[src/rtl/uart_pkg.sv]
// Shared UART definitions: receiver FSM states, default bit timing, data width.
// Latency: n/a (types and constants only).
// Backpressure: n/a.
package uart_pkg;

  // 50 MHz system clock / 115200 baud.
  localparam int UART_DEFAULT_CLKS_PER_BIT = 434;
  localparam int UART_DATA_BITS            = 8;

  typedef enum logic [2:0] {
    RX_IDLE      = 3'd0,
    RX_START     = 3'd1,
    RX_DATA      = 3'd2,
    RX_PARITY    = 3'd3,
    RX_STOP      = 3'd4,
    RX_WAIT_IDLE = 3'd5
  } rx_state_t;

  // Even parity: the data bits plus the parity bit hold an even number of ones.
  function automatic logic even_parity_ok(input logic [UART_DATA_BITS-1:0] dat,
                                          input logic                      par_bit);
    return ~((^dat) ^ par_bit);
  endfunction

endpackage

[src/rtl/sync_fifo.sv]
// Generic single-clock first-word-fall-through FIFO with occupancy count.
// Latency: a write is visible at rd_dat on the clock after it is accepted; pops take effect at the edge.
// Backpressure: wr_rdy low when full unless a pop happens in the same cycle; pops while empty are ignored.
// Ports: clk, rst_n (async active-low) | wr_vld/wr_dat/wr_rdy write side
//        | rd_rdy pop strobe, rd_dat head (0 when empty) | count, full, empty status.
module sync_fifo #(
  parameter int WIDTH = 8,
  parameter int DEPTH = 16
) (
  input  logic                     clk,
  input  logic                     rst_n,
  input  logic                     wr_vld,
  input  logic [WIDTH-1:0]         wr_dat,
  output logic                     wr_rdy,
  input  logic                     rd_rdy,
  output logic [WIDTH-1:0]         rd_dat,
  output logic [$clog2(DEPTH):0]   count,
  output logic                     full,
  output logic                     empty
);

  localparam int              AW       = $clog2(DEPTH);
  localparam logic [AW:0]     FULL_CNT = (AW+1)'(DEPTH);

  logic [WIDTH-1:0] mem_q [DEPTH];
  logic [AW-1:0]    wr_ptr_q, wr_ptr_d;
  logic [AW-1:0]    rd_ptr_q, rd_ptr_d;
  logic [AW:0]      count_q, count_d;
  logic             do_wr, do_rd;

  assign empty  = (count_q == '0);
  assign full   = (count_q == FULL_CNT);
  assign count  = count_q;
  // A pop frees the slot the write needs, so a full FIFO still accepts when popped.
  assign wr_rdy = ~full | rd_rdy;
  assign do_rd  = rd_rdy & ~empty;
  assign do_wr  = wr_vld & (~full | do_rd);
  assign rd_dat = empty ? '0 : mem_q[rd_ptr_q];

  always_comb begin
    wr_ptr_d = wr_ptr_q;
    rd_ptr_d = rd_ptr_q;
    count_d  = count_q;
    // Power-of-two depth: pointers wrap by natural overflow.
    if (do_wr) wr_ptr_d = wr_ptr_q + AW'(1);
    if (do_rd) rd_ptr_d = rd_ptr_q + AW'(1);
    case ({do_wr, do_rd})
      2'b10:   count_d = count_q + (AW+1)'(1);
      2'b01:   count_d = count_q - (AW+1)'(1);
      default: count_d = count_q;
    endcase
  end

  always_ff @(posedge clk or negedge rst_n) begin
    if (!rst_n) begin
      wr_ptr_q <= '0;
      rd_ptr_q <= '0;
      count_q  <= '0;
    end else begin
      wr_ptr_q <= wr_ptr_d;
      rd_ptr_q <= rd_ptr_d;
      count_q  <= count_d;
    end
  end

  // Storage needs no reset: contents are only observable through count.
  always_ff @(posedge clk) begin
    if (do_wr) mem_q[wr_ptr_q] <= wr_dat;
  end

endmodule

[src/rtl/uart_rx.sv]
// UART receive front end: pin synchroniser, 8N1 deserialiser, FWFT byte FIFO.
// Latency: 3 clocks pin-to-detect; byte at rdData one clock after the stop-bit sample.
// Backpressure: none toward the line; a byte completing into a full FIFO without a pop is dropped, overrun set.
// Ports: CLK, RST (async active-low) | uartRxPin raw line | rdEn pop, rdData/empty/full/count FIFO view
//        | overrun sticky, cleared by clrOverrun | frameErr/parityErr one-clock error pulses.
// Build option: define UART_RX_PARITY_EN to expect an even-parity bit between data and stop.
module uart_rx
  import uart_pkg::*;
#(
  parameter int CLKS_PER_BIT = UART_DEFAULT_CLKS_PER_BIT,
  parameter int FIFO_DEPTH   = 16
) (
  input  logic                            CLK,
  input  logic                            RST,
  input  logic                            uartRxPin,
  input  logic                            rdEn,
  output logic [UART_DATA_BITS-1:0]       rdData,
  output logic                            empty,
  output logic                            full,
  output logic [$clog2(FIFO_DEPTH):0]     count,
  output logic                            overrun,
  input  logic                            clrOverrun,
  output logic                            frameErr,
  output logic                            parityErr
);

  localparam int            CW      = $clog2(CLKS_PER_BIT);
  localparam logic [CW-1:0] HALF_M1 = CW'(CLKS_PER_BIT / 2 - 1);
  localparam logic [CW-1:0] FULL_M1 = CW'(CLKS_PER_BIT - 1);

  // Synchroniser resets to the idle (high) line level so reset never fakes a start bit.
  logic rx_meta_q, rx_s_q;

  always_ff @(posedge CLK or negedge RST) begin
    if (!RST) begin
      rx_meta_q <= 1'b1;
      rx_s_q    <= 1'b1;
    end else begin
      rx_meta_q <= uartRxPin;
      rx_s_q    <= rx_meta_q;
    end
  end

  rx_state_t                 state_q, state_d;
  logic [CW-1:0]             bit_cnt_q, bit_cnt_d;
  logic [2:0]                bit_idx_q, bit_idx_d;
  logic [UART_DATA_BITS-1:0] shift_q, shift_d;
  logic                      frame_err_q, frame_err_d;
  logic                      overrun_q, overrun_d;
  logic                      push_vld, fifo_wr_rdy, bit_tick;
`ifdef UART_RX_PARITY_EN
  logic                      par_bad_q, par_bad_d;
  logic                      parity_err_q, parity_err_d;
`endif

  always_comb begin
    state_d     = state_q;
    bit_cnt_d   = bit_cnt_q + CW'(1);
    bit_idx_d   = bit_idx_q;
    shift_d     = shift_q;
    frame_err_d = 1'b0;
    push_vld    = 1'b0;
    bit_tick    = (bit_cnt_q == FULL_M1);
`ifdef UART_RX_PARITY_EN
    par_bad_d    = par_bad_q;
    parity_err_d = 1'b0;
`endif
    case (state_q)
      RX_IDLE: begin
        bit_cnt_d = '0;
        if (!rx_s_q) state_d = RX_START;
      end
      RX_START: begin
        // Re-check mid start bit; a high line here was a glitch.
        if (bit_cnt_q == HALF_M1) begin
          bit_cnt_d = '0;
          bit_idx_d = '0;
          state_d   = rx_s_q ? RX_IDLE : RX_DATA;
        end
      end
      RX_DATA: begin
        if (bit_tick) begin
          bit_cnt_d          = '0;
          shift_d[bit_idx_q] = rx_s_q;
          bit_idx_d          = bit_idx_q + 3'd1;
          if (bit_idx_q == 3'd7) begin
`ifdef UART_RX_PARITY_EN
            state_d = RX_PARITY;
`else
            state_d = RX_STOP;
`endif
          end
        end
      end
`ifdef UART_RX_PARITY_EN
      RX_PARITY: begin
        if (bit_tick) begin
          bit_cnt_d = '0;
          par_bad_d = ~even_parity_ok(shift_q, rx_s_q);
          state_d   = RX_STOP;
        end
      end
`endif
      RX_STOP: begin
        if (bit_tick) begin
          bit_cnt_d = '0;
`ifdef UART_RX_PARITY_EN
          parity_err_d = par_bad_q;
          push_vld     = rx_s_q & ~par_bad_q;
`else
          push_vld     = rx_s_q;
`endif
          if (rx_s_q) begin
            state_d = RX_IDLE;
          end else begin
            frame_err_d = 1'b1;
            state_d     = RX_WAIT_IDLE;
          end
        end
      end
      RX_WAIT_IDLE: begin
        // Hold off through a break so a stuck-low line is not parsed as 0x00 frames.
        bit_cnt_d = '0;
        if (rx_s_q) state_d = RX_IDLE;
      end
      default: begin
        bit_cnt_d = '0;
        state_d   = RX_IDLE;
      end
    endcase

    // Set wins over clear when both land in the same cycle.
    overrun_d = overrun_q;
    if (clrOverrun) overrun_d = 1'b0;
    if (push_vld && !fifo_wr_rdy) overrun_d = 1'b1;
  end

  always_ff @(posedge CLK or negedge RST) begin
    if (!RST) begin
      state_q     <= RX_IDLE;
      bit_cnt_q   <= '0;
      bit_idx_q   <= '0;
      shift_q     <= '0;
      frame_err_q <= 1'b0;
      overrun_q   <= 1'b0;
    end else begin
      state_q     <= state_d;
      bit_cnt_q   <= bit_cnt_d;
      bit_idx_q   <= bit_idx_d;
      shift_q     <= shift_d;
      frame_err_q <= frame_err_d;
      overrun_q   <= overrun_d;
    end
  end

`ifdef UART_RX_PARITY_EN
  always_ff @(posedge CLK or negedge RST) begin
    if (!RST) begin
      par_bad_q    <= 1'b0;
      parity_err_q <= 1'b0;
    end else begin
      par_bad_q    <= par_bad_d;
      parity_err_q <= parity_err_d;
    end
  end
  assign parityErr = parity_err_q;
`else
  assign parityErr = 1'b0;
`endif

  assign frameErr = frame_err_q;
  assign overrun  = overrun_q;

  sync_fifo #(
    .WIDTH (UART_DATA_BITS),
    .DEPTH (FIFO_DEPTH)
  ) u_rx_fifo (
    .clk    (CLK),
    .rst_n  (RST),
    .wr_vld (push_vld),
    .wr_dat (shift_q),
    .wr_rdy (fifo_wr_rdy),
    .rd_rdy (rdEn),
    .rd_dat (rdData),
    .count  (count),
    .full   (full),
    .empty  (empty)
  );

endmodule

[config.mk]
export PLATFORM = asap7
export DESIGN_NAME = uart_rx
export DESIGN_NICKNAME = d
export VERILOG_FILES = /design/src/rtl/uart_pkg.sv /design/src/rtl/sync_fifo.sv /design/src/rtl/uart_rx.sv
export SDC_FILE = /design/constraint.sdc
export NUM_CORES = 1
export LEC_CHECK = 0
export ABC_AREA = 1
export BUFFER_PORTS_ARGS = -buffer_cell BUFx4_ASAP7_75t_R
export CORE_MARGIN = 1
export CORE_UTILIZATION = 57
export CORNER = TC
export CTS_CLUSTER_SIZE = 40
export DETAILED_ROUTE_END_ITERATION = 8
export PLACE_DENSITY = 0.79
export SLEW_MARGIN = 20
export SYNTH_ARGS = -nofsm -noshare
export SYNTH_HDL_FRONTEND = slang
export SYNTH_SLANG_ARGS = --single-unit
[constraint.sdc]
# times in ps, capacitances in fF
create_clock -name CLK -period 340 [get_ports CLK]
set_input_delay 51 -clock CLK [delete_from_list [all_inputs] [get_ports CLK]]
set_output_delay 51 -clock CLK [all_outputs]
set_load 0.5 [all_outputs]
Word-level counts from Yosys, hierarchy flattened
Memory sizes are Yosys's and may differ from the RTL's. Cells that the tools add are included.

Muxes and demuxes: 29. Equality and inequality tests: 16. Bitwise operators: 6. Magnitude comparators: 2. $add $sub $neg: 6. Reduce and logical (&&, ||, !) cells: 12.

Operators by type and width (count): $mux W3 (9); $mux W9 (2); $pmux W9 S2 (1); $pmux W3 S5 (1); $ne A2 B2 Y1 const B (6); $mux W1 (10); $pmux W5 S2 (1); $add A9 B1 Y9 const B (1); $eq A3 B3 Y1 const B (3); $eq A9 B8 Y1 const B (1); $eq A9 B9 Y1 const B (1); $add A4 B1 Y4 const B (2); $bwmux W8 (1); $mux W8 (1); $pmux W3 S2 (1); $reduce_and A6 Y1 (1); $reduce_bool A2 Y1 (3); $add A5 B1 Y5 const B (1); $eq A5 B5 Y1 const B (1); $logic_not A5 Y1 (1); $sub A5 B1 Y5 const B (1); $lt A3 B4 Y1 const B (1); $add A3 B1 Y3 const B (1); $demux W1 S3 (1); other kinds (15) (19).

Input bits: 5. Output and inout port bits: 18. Word-level logic and storage cells: 83. Register bits after elaboration: 40. Memory bits (writable): 128. Memories: 1.

Memory list: u_rx_fifo.mem_q (depth 16, bits a word 8, read ports 1, clocked after memory_dff 0, write ports 1, RTL line sync_fifo.sv:25) `logic [WIDTH-1:0] mem_q [DEPTH];`.

Depth between registers and ports, before layout
Gate-level depths: netlist (run 1).

Depth after elaboration: 7. Gate-level depth with buffers: 11. Depth with buffers taken out: 11.

Cells and area by module
From an unflattened synthesis (run 1), not the netlist that was laid out.

Cells, all modules: 982. Area, all modules: 139.749 sq um.

Modules (own cells, without submodules): sync_fifo (sequential area each 42.253 sq um, instances 1, cells each 794, area each 113.010 sq um); uart_rx (sequential area each 10.235 sq um, instances 1, cells each 188, area each 26.740 sq um).

Least setup slack after synthesis (run 1)
No wires, ideal clock.

Path type: reg2reg. Start: reg u_rx_fifo.count_q[3] (netlist: u_rx_fifo.count[3]). End: reg u_rx_fifo.count_q[3] (netlist: u_rx_fifo.count[3]). Arrival: 350.0 ps. Path slack: -32.7 ps. Period minus slack after synthesis: 372.7 ps. Data required time: 317.3 ps. Path buffers: 0. Stages on the path, launching flop included: 11. Library setup time: 22.7 ps. Path through: DFFASRHQNx1 NAND2x1 NOR2x1 AO21x1 AOI21x1 FAx1 INVx1 FAx1 XOR2x2 OAI21x1 NAND2x1.

Word-level cells in the longest chain between the ends: 7. Elaborated cells between the ends (all ways): 13. Those cells by class: 2 x add/sub; 3 x eq/ne; 1 x mux; 5 x bitwise; 2 x reduce/logical.

Ends and longest elaborated chain: from (decl) (RTL line sync_fifo.sv:28) `logic [AW:0] count_q, count_d;`; from (signal assigned) (RTL line sync_fifo.sv:62) `count_q <= count_d;`; $logic_not A5 Y1 (RTL line sync_fifo.sv:31) `assign empty = (count_q == '0);`; $not A1 Y1 (RTL line sync_fifo.sv:36) `assign do_rd = rd_rdy & ~empty;`; $and A1 B1 Y1 (RTL line sync_fifo.sv:36); $or A1 B1 Y1 (RTL line sync_fifo.sv:37) `assign do_wr = wr_vld & (~full | do_rd);`; $and A1 B1 Y1 (RTL line sync_fifo.sv:37); $eq A2 B1 Y1 / $eq A2 B2 Y1 (equally long branches) (RTL line sync_fifo.sv:47) `case ({do_wr, do_rd})`; $pmux W5 S2 / $reduce_bool A2 Y1 (equally long branches).

Parallel ways exist; a longest one is shown, timed or not. A chain may end at the register's enable or synchronous reset.

Worst setup path in the final report (run 1)
Start: reg u_rx_fifo.rd_ptr_q[0]. End: out rdData[2].

Word-level cells in the longest chain between the ends: 2.

Ends and longest elaborated chain: from (decl) (RTL line sync_fifo.sv:27) `logic [AW-1:0] rd_ptr_q, rd_ptr_d;`; from (signal assigned) (RTL line sync_fifo.sv:61) `rd_ptr_q <= rd_ptr_d;`; $mem_v2 Z16 W8; $mux W8 (RTL line sync_fifo.sv:38) `assign rd_dat = empty ? '0 : mem_q[rd_ptr_q];`; to (decl) (RTL line uart_rx.sv:17) `output logic [UART_DATA_BITS-1:0] rdData,`.

Every way passes these cells.

==> results of run 1 <==
==> registers in the layout, summed over array words and instances (netlist names), 3 cells and up <==
register / cells
u_rx_fifo.mem_q: 128
bit_cnt_q: 9
shift_q: 8
u_rx_fifo.count: 5
u_rx_fifo.rd_ptr_q: 4
u_rx_fifo.wr_ptr_q: 4
bit_idx_q: 3
state_q: 3
==> layout make-up <==
type                       count  area [um^2]  area share, %
clock buffer                  23         4.65           2.61
clock inverter                 9         1.52          0.852
inverter                     183         8.25           4.64
multi-input combinational    757         92.3           51.9
sequential                   168         52.5           29.5
tap                          124         3.62           2.03
tie                           41         1.79           1.01
timing repair buffer         114         13.3           7.48
==> cell families after synthesis <==
| group | count (synthesis) |
|---|---|
| flip-flops | 168 |
| adder cells (fa/ha/maj) | 2 |
| other | 2 |
| buffers and inverters | 272 |
| AND/OR/NAND/NOR | 434 |
| XOR/XNOR | 11 |
| AO/OA/AOI/OAI | 310 |
==> report_power, final <==
part | switching, mW | internal [mW] | leakage (nW)
clock | 0.244 | 0.299 | 8.05
sequential | 0.0111 | 0.568 | 34.4
combinational | 0.342 | 0.308 | 117
==> worst paths after layout <==
kind	startpoint	to	slack, ps	cells after the start
worst max-delay path	u_rx_fifo.rd_ptr_q[0]	rdData[2]	-58	9
worst min-delay path	clrOverrun	overrun	10	4
worst max register to register	bit_cnt_q[8]	u_rx_fifo.count[3]	3	11
worst min register to register	rx_meta_q	rx_s_q	45	1
max in group asynchronous	RST	u_rx_fifo.rd_ptr_q[2]	234	5
min in group asynchronous	RST	u_rx_fifo.wr_ptr_q[1]	17	4
==> repair_timing <==
| action | CTS | global route |
|---|---|---|
| resized for setup | 35 | 5 |
| pin swaps | 4 | 9 |
| endpoints found under the hold margin | 40 | 1 |
| hold buffers | 8 | 1 |
| setup buffers | 7 | 7 |
| cloned | 5 | 0 |
| endpoints found under the setup margin | 8 | 103 |
==> routing by layer <==
metal | share of wire [%] | wire [um] | GRT usage (%) | vias to the layer above
M4 | 8.7 | 265 | 1.80 | 40
M7 | 0 | 0 | 0 | -
M2 | 37 | 1110 | 24.4 | 5759
M5 | 1.1 | 33 | 1.46 | 0
M3 | 54 | 1630 | 23.0 | 504
M1 | - | - | - | 3923
M6 | 0 | 0 | 0 | 0
==> layout by cell type (no fill, tap or decap), drive strengths merged <==
cell and n:
TIEHI 40, NAND3 143, OAI21 145, AND4 2, AO32 1, OA21 7
OR3 3, AO21 130, OAI22 2, OA211 7, CKINVDC 3, NAND2 215
FA 2, XOR2 10, TIELO 1, OR4 3, DFFASRHQN 40, NOR2 33
XNOR2 1, NOR3 8, INV 189, DFFHQN 128, AND3 12, AND2 15
AOI21 18, BUF 137
==> worst min-delay path, cell delays in order <==
cell     delay [ps]
BUFx2            13
BUFx4            21
BUFx2            17
OAI22x1           9
==> stage by stage <==
step | worst slack, ps | TNS (ps) | utilization (%) | total power, mW
2_1_floorplan | -18.0 | -26.8 | - | 1.02
3_3_place_gp | 6.47 | 0 | 59.3 | 1.14
3_5_place_dp | 3.12 | 0 | 59.3 | 1.15
4_1_cts | -55.6 | -427 | 62.6 | 1.77
5_1_grt | -68.6 | -534 | 62.9 | 1.81
6_report | -57.9 | -441 | 62.9 | 1.77
==> results.cfg, run 1 <==
[run_status]
outcome = complete, but fails checks
violations = negative setup slack

[cells_and_area]
final_area_um2 = 178
area_delta_synth_final_pct = 8.57
antennaDiodeCount = 0
finalNonFillerCells = 1419
final_nets = 1289
fill_cells = 1366
layout-drive-gt1-share_pct = 23.5

[hold_path]
hold_path_class = in -> reg

[clock_tree]
clk_pin_slew_ps = 21
htreeDepth = 4
cts_tree = done
ctsRootBufferMaster = BUFx4
cts_made_buffers = 17
clock_sink_count = 168
insertion_delay_ps = 88
clk_path_buf_depth = 2

[synthesis]
syn_area_per_cell_um2 = 0.137
synthFlopType = DFFHQNx1
synthDistinctLibCells = 38
synth_seq_cells = 168
async_flop_share_pct = 23.8
netlist_top_cells_area = DFFHQNx1 (23%), NAND3x1 (11%), OAI21x1 (10%)
synth_most_common_cell = INVx1
syn_inst = 1199
yosys.area.top_type_share_pct = 22.8
synth_compound_area_share_pct = 19.7
synthSimpleGateAreaFrac_pct = 35.1
netlist_area_um2 = 164
synth_adder_area_share_pct = 0.249
synth-xor-area-share_pct = 1.08
yosysWarnings = 1
ys_top_cells_by_count = INVx1 (177), NAND2x1 (151), OAI21x1 (145), AO21x1 (130), DFFHQNx1 (128)
yosysTopAreaCell = DFFHQNx1
ys_seq_area_share_pct = 32.0
synth_comb_area_leader = simple AND/OR/NAND/NOR gates

[sta]
fin_crit_sh_pct = 117
skew_ps = 7.83
worstMarginPinSlew_ps = 199
fin_ws_ps = -57.9
max-slew-margin-rel_pct = 37.9
fmax_mhz = 2510
fin_crit_ps = 398
holdWs_ps = 9.65
rsz0062_at_grt = yes
drv_slew = 0
final_hold_viol_count = 0
setup_viol = 8

[route]
dr.pass1.iters = 4
viasPerCell = 7.21
num_vias = 10200
drt_iter0_markers = 183
drc = 0
ant_nets = 0
routed_wl_mm = 3.04
wl_per_cell_um = 2.14

[global_routing]
grt_usage_pct = 10.5
grt_pass1_vias = 9576
gr-total-overflow = 0
grt_start_max_net_pins = 35
grt_first_pass_wirelength_mm = 4.86

[power_and_ir_drop]
leakage_nw = 160
p_per_area_mw_per_mm2 = 9960
ir_drop_v = 0.00564

[critical_path]
crit_type = reg -> out
arrival_ps = 347
crit_path_max_incr_delay_ps = 61
critPathCaptureType = output pin
path_max_fanout = 8
crit_family = buffers and inverters
required_ps = 289
crit_path_frequent_cell = BUFx6f
startpoint_type = register
cp_cell_sequence = BUFx6f -> BUFx6f -> NOR2x2 -> BUFx6f -> NAND2x1 -> OA211x2 -> AO21x1 -> AOI21x1 -> BUFx4f
crit_slowest_cell = DFFASRHQNx1
critPathBufInv = 4

[die]
fp.dieW_um = 19.0
io_pins = 23
initial_core_util_pct = 57.9
num_rows = 62
dieArea_um2 = 359
die_h_um = 19.0
core_um2 = 283

[placement]
dp_cells = 1359
dp_hpwl_mm = 1.95
placed_cell_area_um2 = 168
routabilityCongestion = 0.553
numPortBuffers = 21

[flow_run]
max_cap_viol_count = 0
Note: power is estimated with default switching activity, not from simulation.
==> run 2, diff against run 1 <==
--- a/config.mk
+++ b/config.mk
@@ -13,6 +13,7 @@
 export CTS_CLUSTER_SIZE = 40
 export DETAILED_ROUTE_END_ITERATION = 8
 export PLACE_DENSITY = 0.79
+export SKIP_LAST_GASP = 1
 export SLEW_MARGIN = 20
 export SYNTH_ARGS = -nofsm -noshare
 export SYNTH_HDL_FRONTEND = slang
==> run 2 against run 1 <==
The flow still finishes with violations (negative setup slack). Sequential power about the same. Power down 0.18%. Clock power about the same. Highest routed layer unchanged.
==> results.cfg, run 2 (synthesized netlist as in run 1, its figures left out) <==
[critical_path]
r2r_cells = 11
r2r_slack_ps = 3
rr_endpoint = u_rx_fifo.count[3]
cp_cell_sequence = INVx1 -> BUFx6f -> AO21x1 -> AO21x1 -> AO21x1 -> AO21x1 -> AOI21x1 -> BUFx4
critPathCaptureType = output pin
startpoint_type = register
crit_path_max_incr_delay_ps = 60
critPathBufInv = 3
crit_end = rdData[3]
worstSetupPathDepth = 8
arrival_ps = 347
path_max_fanout = 34
crit_family = compound AO/OA/AOI/OAI gates
crit_type = reg -> out
crit_path_frequent_cell = AO21x1
required_ps = 289
crit_slowest_cell = DFFASRHQNx1
r2r_start = bit_cnt_q[8]
crit_start = u_rx_fifo.rd_ptr_q[1]

[die]
fp.dieW_um = 19.0
num_rows = 62
dieArea_um2 = 359
core_um2 = 283
die_h_um = 19.0
initial_core_util_pct = 57.9
io_pins = 23

[global_routing]
grt_pass1_vias = 9579
grt_start_max_net_pins = 35
gr-total-overflow = 0
grt_usage_pct = 10.5
grt_first_pass_wirelength_mm = 4.86

[run_status]
outcome = complete, but fails checks
violations = negative setup slack

[route]
viasPerCell = 7.24
drt_iter0_markers = 212
num_vias = 10300
wl_per_cell_um = 2.15
dr.pass1.iters = 4
drc = 0
routed_wl_mm = 3.05
ant_nets = 0

[sta]
final_hold_viol_count = 0
skew_ps = 7.96
worstMarginPinSlew_ps = 199
rsz0062_at_grt = yes
fin_crit_sh_pct = 117
drv_slew = 0
fmax_mhz = 2510
fin_crit_ps = 398
setup_viol = 8
fin_ws_ps = -58.2
max-slew-margin-rel_pct = 37.8

[power_and_ir_drop]
p_per_area_mw_per_mm2 = 9950
ir_drop_v = 0.00563
leakage_nw = 159

[clock_tree]
insertion_delay_ps = 89
ctsRootBufferMaster = BUFx4
clk_pin_slew_ps = 21
cts_tree = done
clock_sink_count = 168
htreeDepth = 4
clk_path_buf_depth = 2
cts_made_buffers = 17

[cells_and_area]
regArea_um2 = 52.5
final_cell_mix = INVx1 (172), NAND2x1 (150), OAI21x1 (145), AO21x1 (129), DFFHQNx1 (128)
largest_reg_flops = 128
fill_cells = 1368
largest-register = u_rx_fifo.mem_q
largestRegisters = u_rx_fifo.mem_q x128, bit_cnt_q x9, shift_q x8
layout-drive-gt1-share_pct = 23.4
layout_commonest_cell = INVx1
multiInputGateArea_um2 = 92.3
antennaDiodeCount = 0
finalNonFillerCells = 1419
area_delta_synth_final_pct = 8.50
fin_util_pct = 62.9
final_nets = 1289

[placement]
dp_cells = 1359
numPortBuffers = 21
dp_hpwl_mm = 1.95
routabilityCongestion = 0.553

[flow_run]
max_cap_viol_count = 0

[hold_path]
hold_path_class = in -> reg
==> run 2: final cells by class <==
class / count / share of cell area, %
Clock buffer: 23 / 2.62
Inverter: 183 / 4.64
Clock inverter: 9 / 0.853
Tie cell: 41 / 1.01
Multi-Input combinational cell: 757 / 51.9
Tap cell: 124 / 2.03
Sequential cell: 168 / 29.5
Timing Repair Buffer: 114 / 7.44
==> run 2: routing by layer <==
metal / vias to the layer above / wire (um) / track usage, % / share of wire, %
M1: 3922 / - / - / -
M2: 5813 / 1120 / 24.4 / 37
M3: 501 / 1630 / 23.0 / 54
M4: 40 / 258 / 1.80 / 8.5
M5: 0 / 35 / 1.46 / 1.1
M6: 0 / 0 / 0 / 0
M7: - / 0 / 0 / 0
==> run 2: worst reg2reg max path: stages (launching register included) <==
cell	delay, ps
DFFASRHQNx1	70
INVx2	20
NAND3x2	19
NOR3x2	23
AOI21x1	19
FAx1	25
INVx1	25
FAx1	37
INVx1	17
XOR2x2	37
NAND3x1	10
NAND2x1	12
==> run 2: repair_timing <==
action                     CTS  global route
pin swaps                    3             8
hold buffers                 8             1
hold endpoints to repair    40             1
gates resized for setup     34             3
cloned                       5             0
setup buffers                7             7
setup endpoints to repair    8           103
==> run 2: stage by stage <==
stage | setup slack [ps] | setup TNS, ps | instance area, um^2 | hold WS [ps] | power [mW]
2_1_floorplan | -18.0 | -26.8 | 166 | 24.3 | 1.02
3_3_place_gp | 6.47 | 0 | 168 | 47.6 | 1.14
3_5_place_dp | 3.12 | 0 | 168 | 48.3 | 1.15
4_1_cts | -55.6 | -432 | 177 | 4.51 | 1.77
5_1_grt | -68.7 | -540 | 178 | 7.71 | 1.81
6_report | -58.2 | -446 | 178 | 10.0 | 1.77
==> run 2: worst min-delay path by stage <==
stage                     depth (start not counted)       start   endpoint  slack, ps
after detailed placement                          1   rx_meta_q     rx_s_q         48
after CTS                                         3   uartRxPin  rx_meta_q          5
after floorplan                                   0         RST  rx_meta_q         24
after global placement                            1   rx_meta_q     rx_s_q         48
final                                             4  clrOverrun    overrun         10
after global routing                              4  clrOverrun    overrun          8
==> run 2: report_power, final <==
part	internal, mW	switching, mW
combinational	0.306	0.342
sequential	0.568	0.0111
clock	0.299	0.243
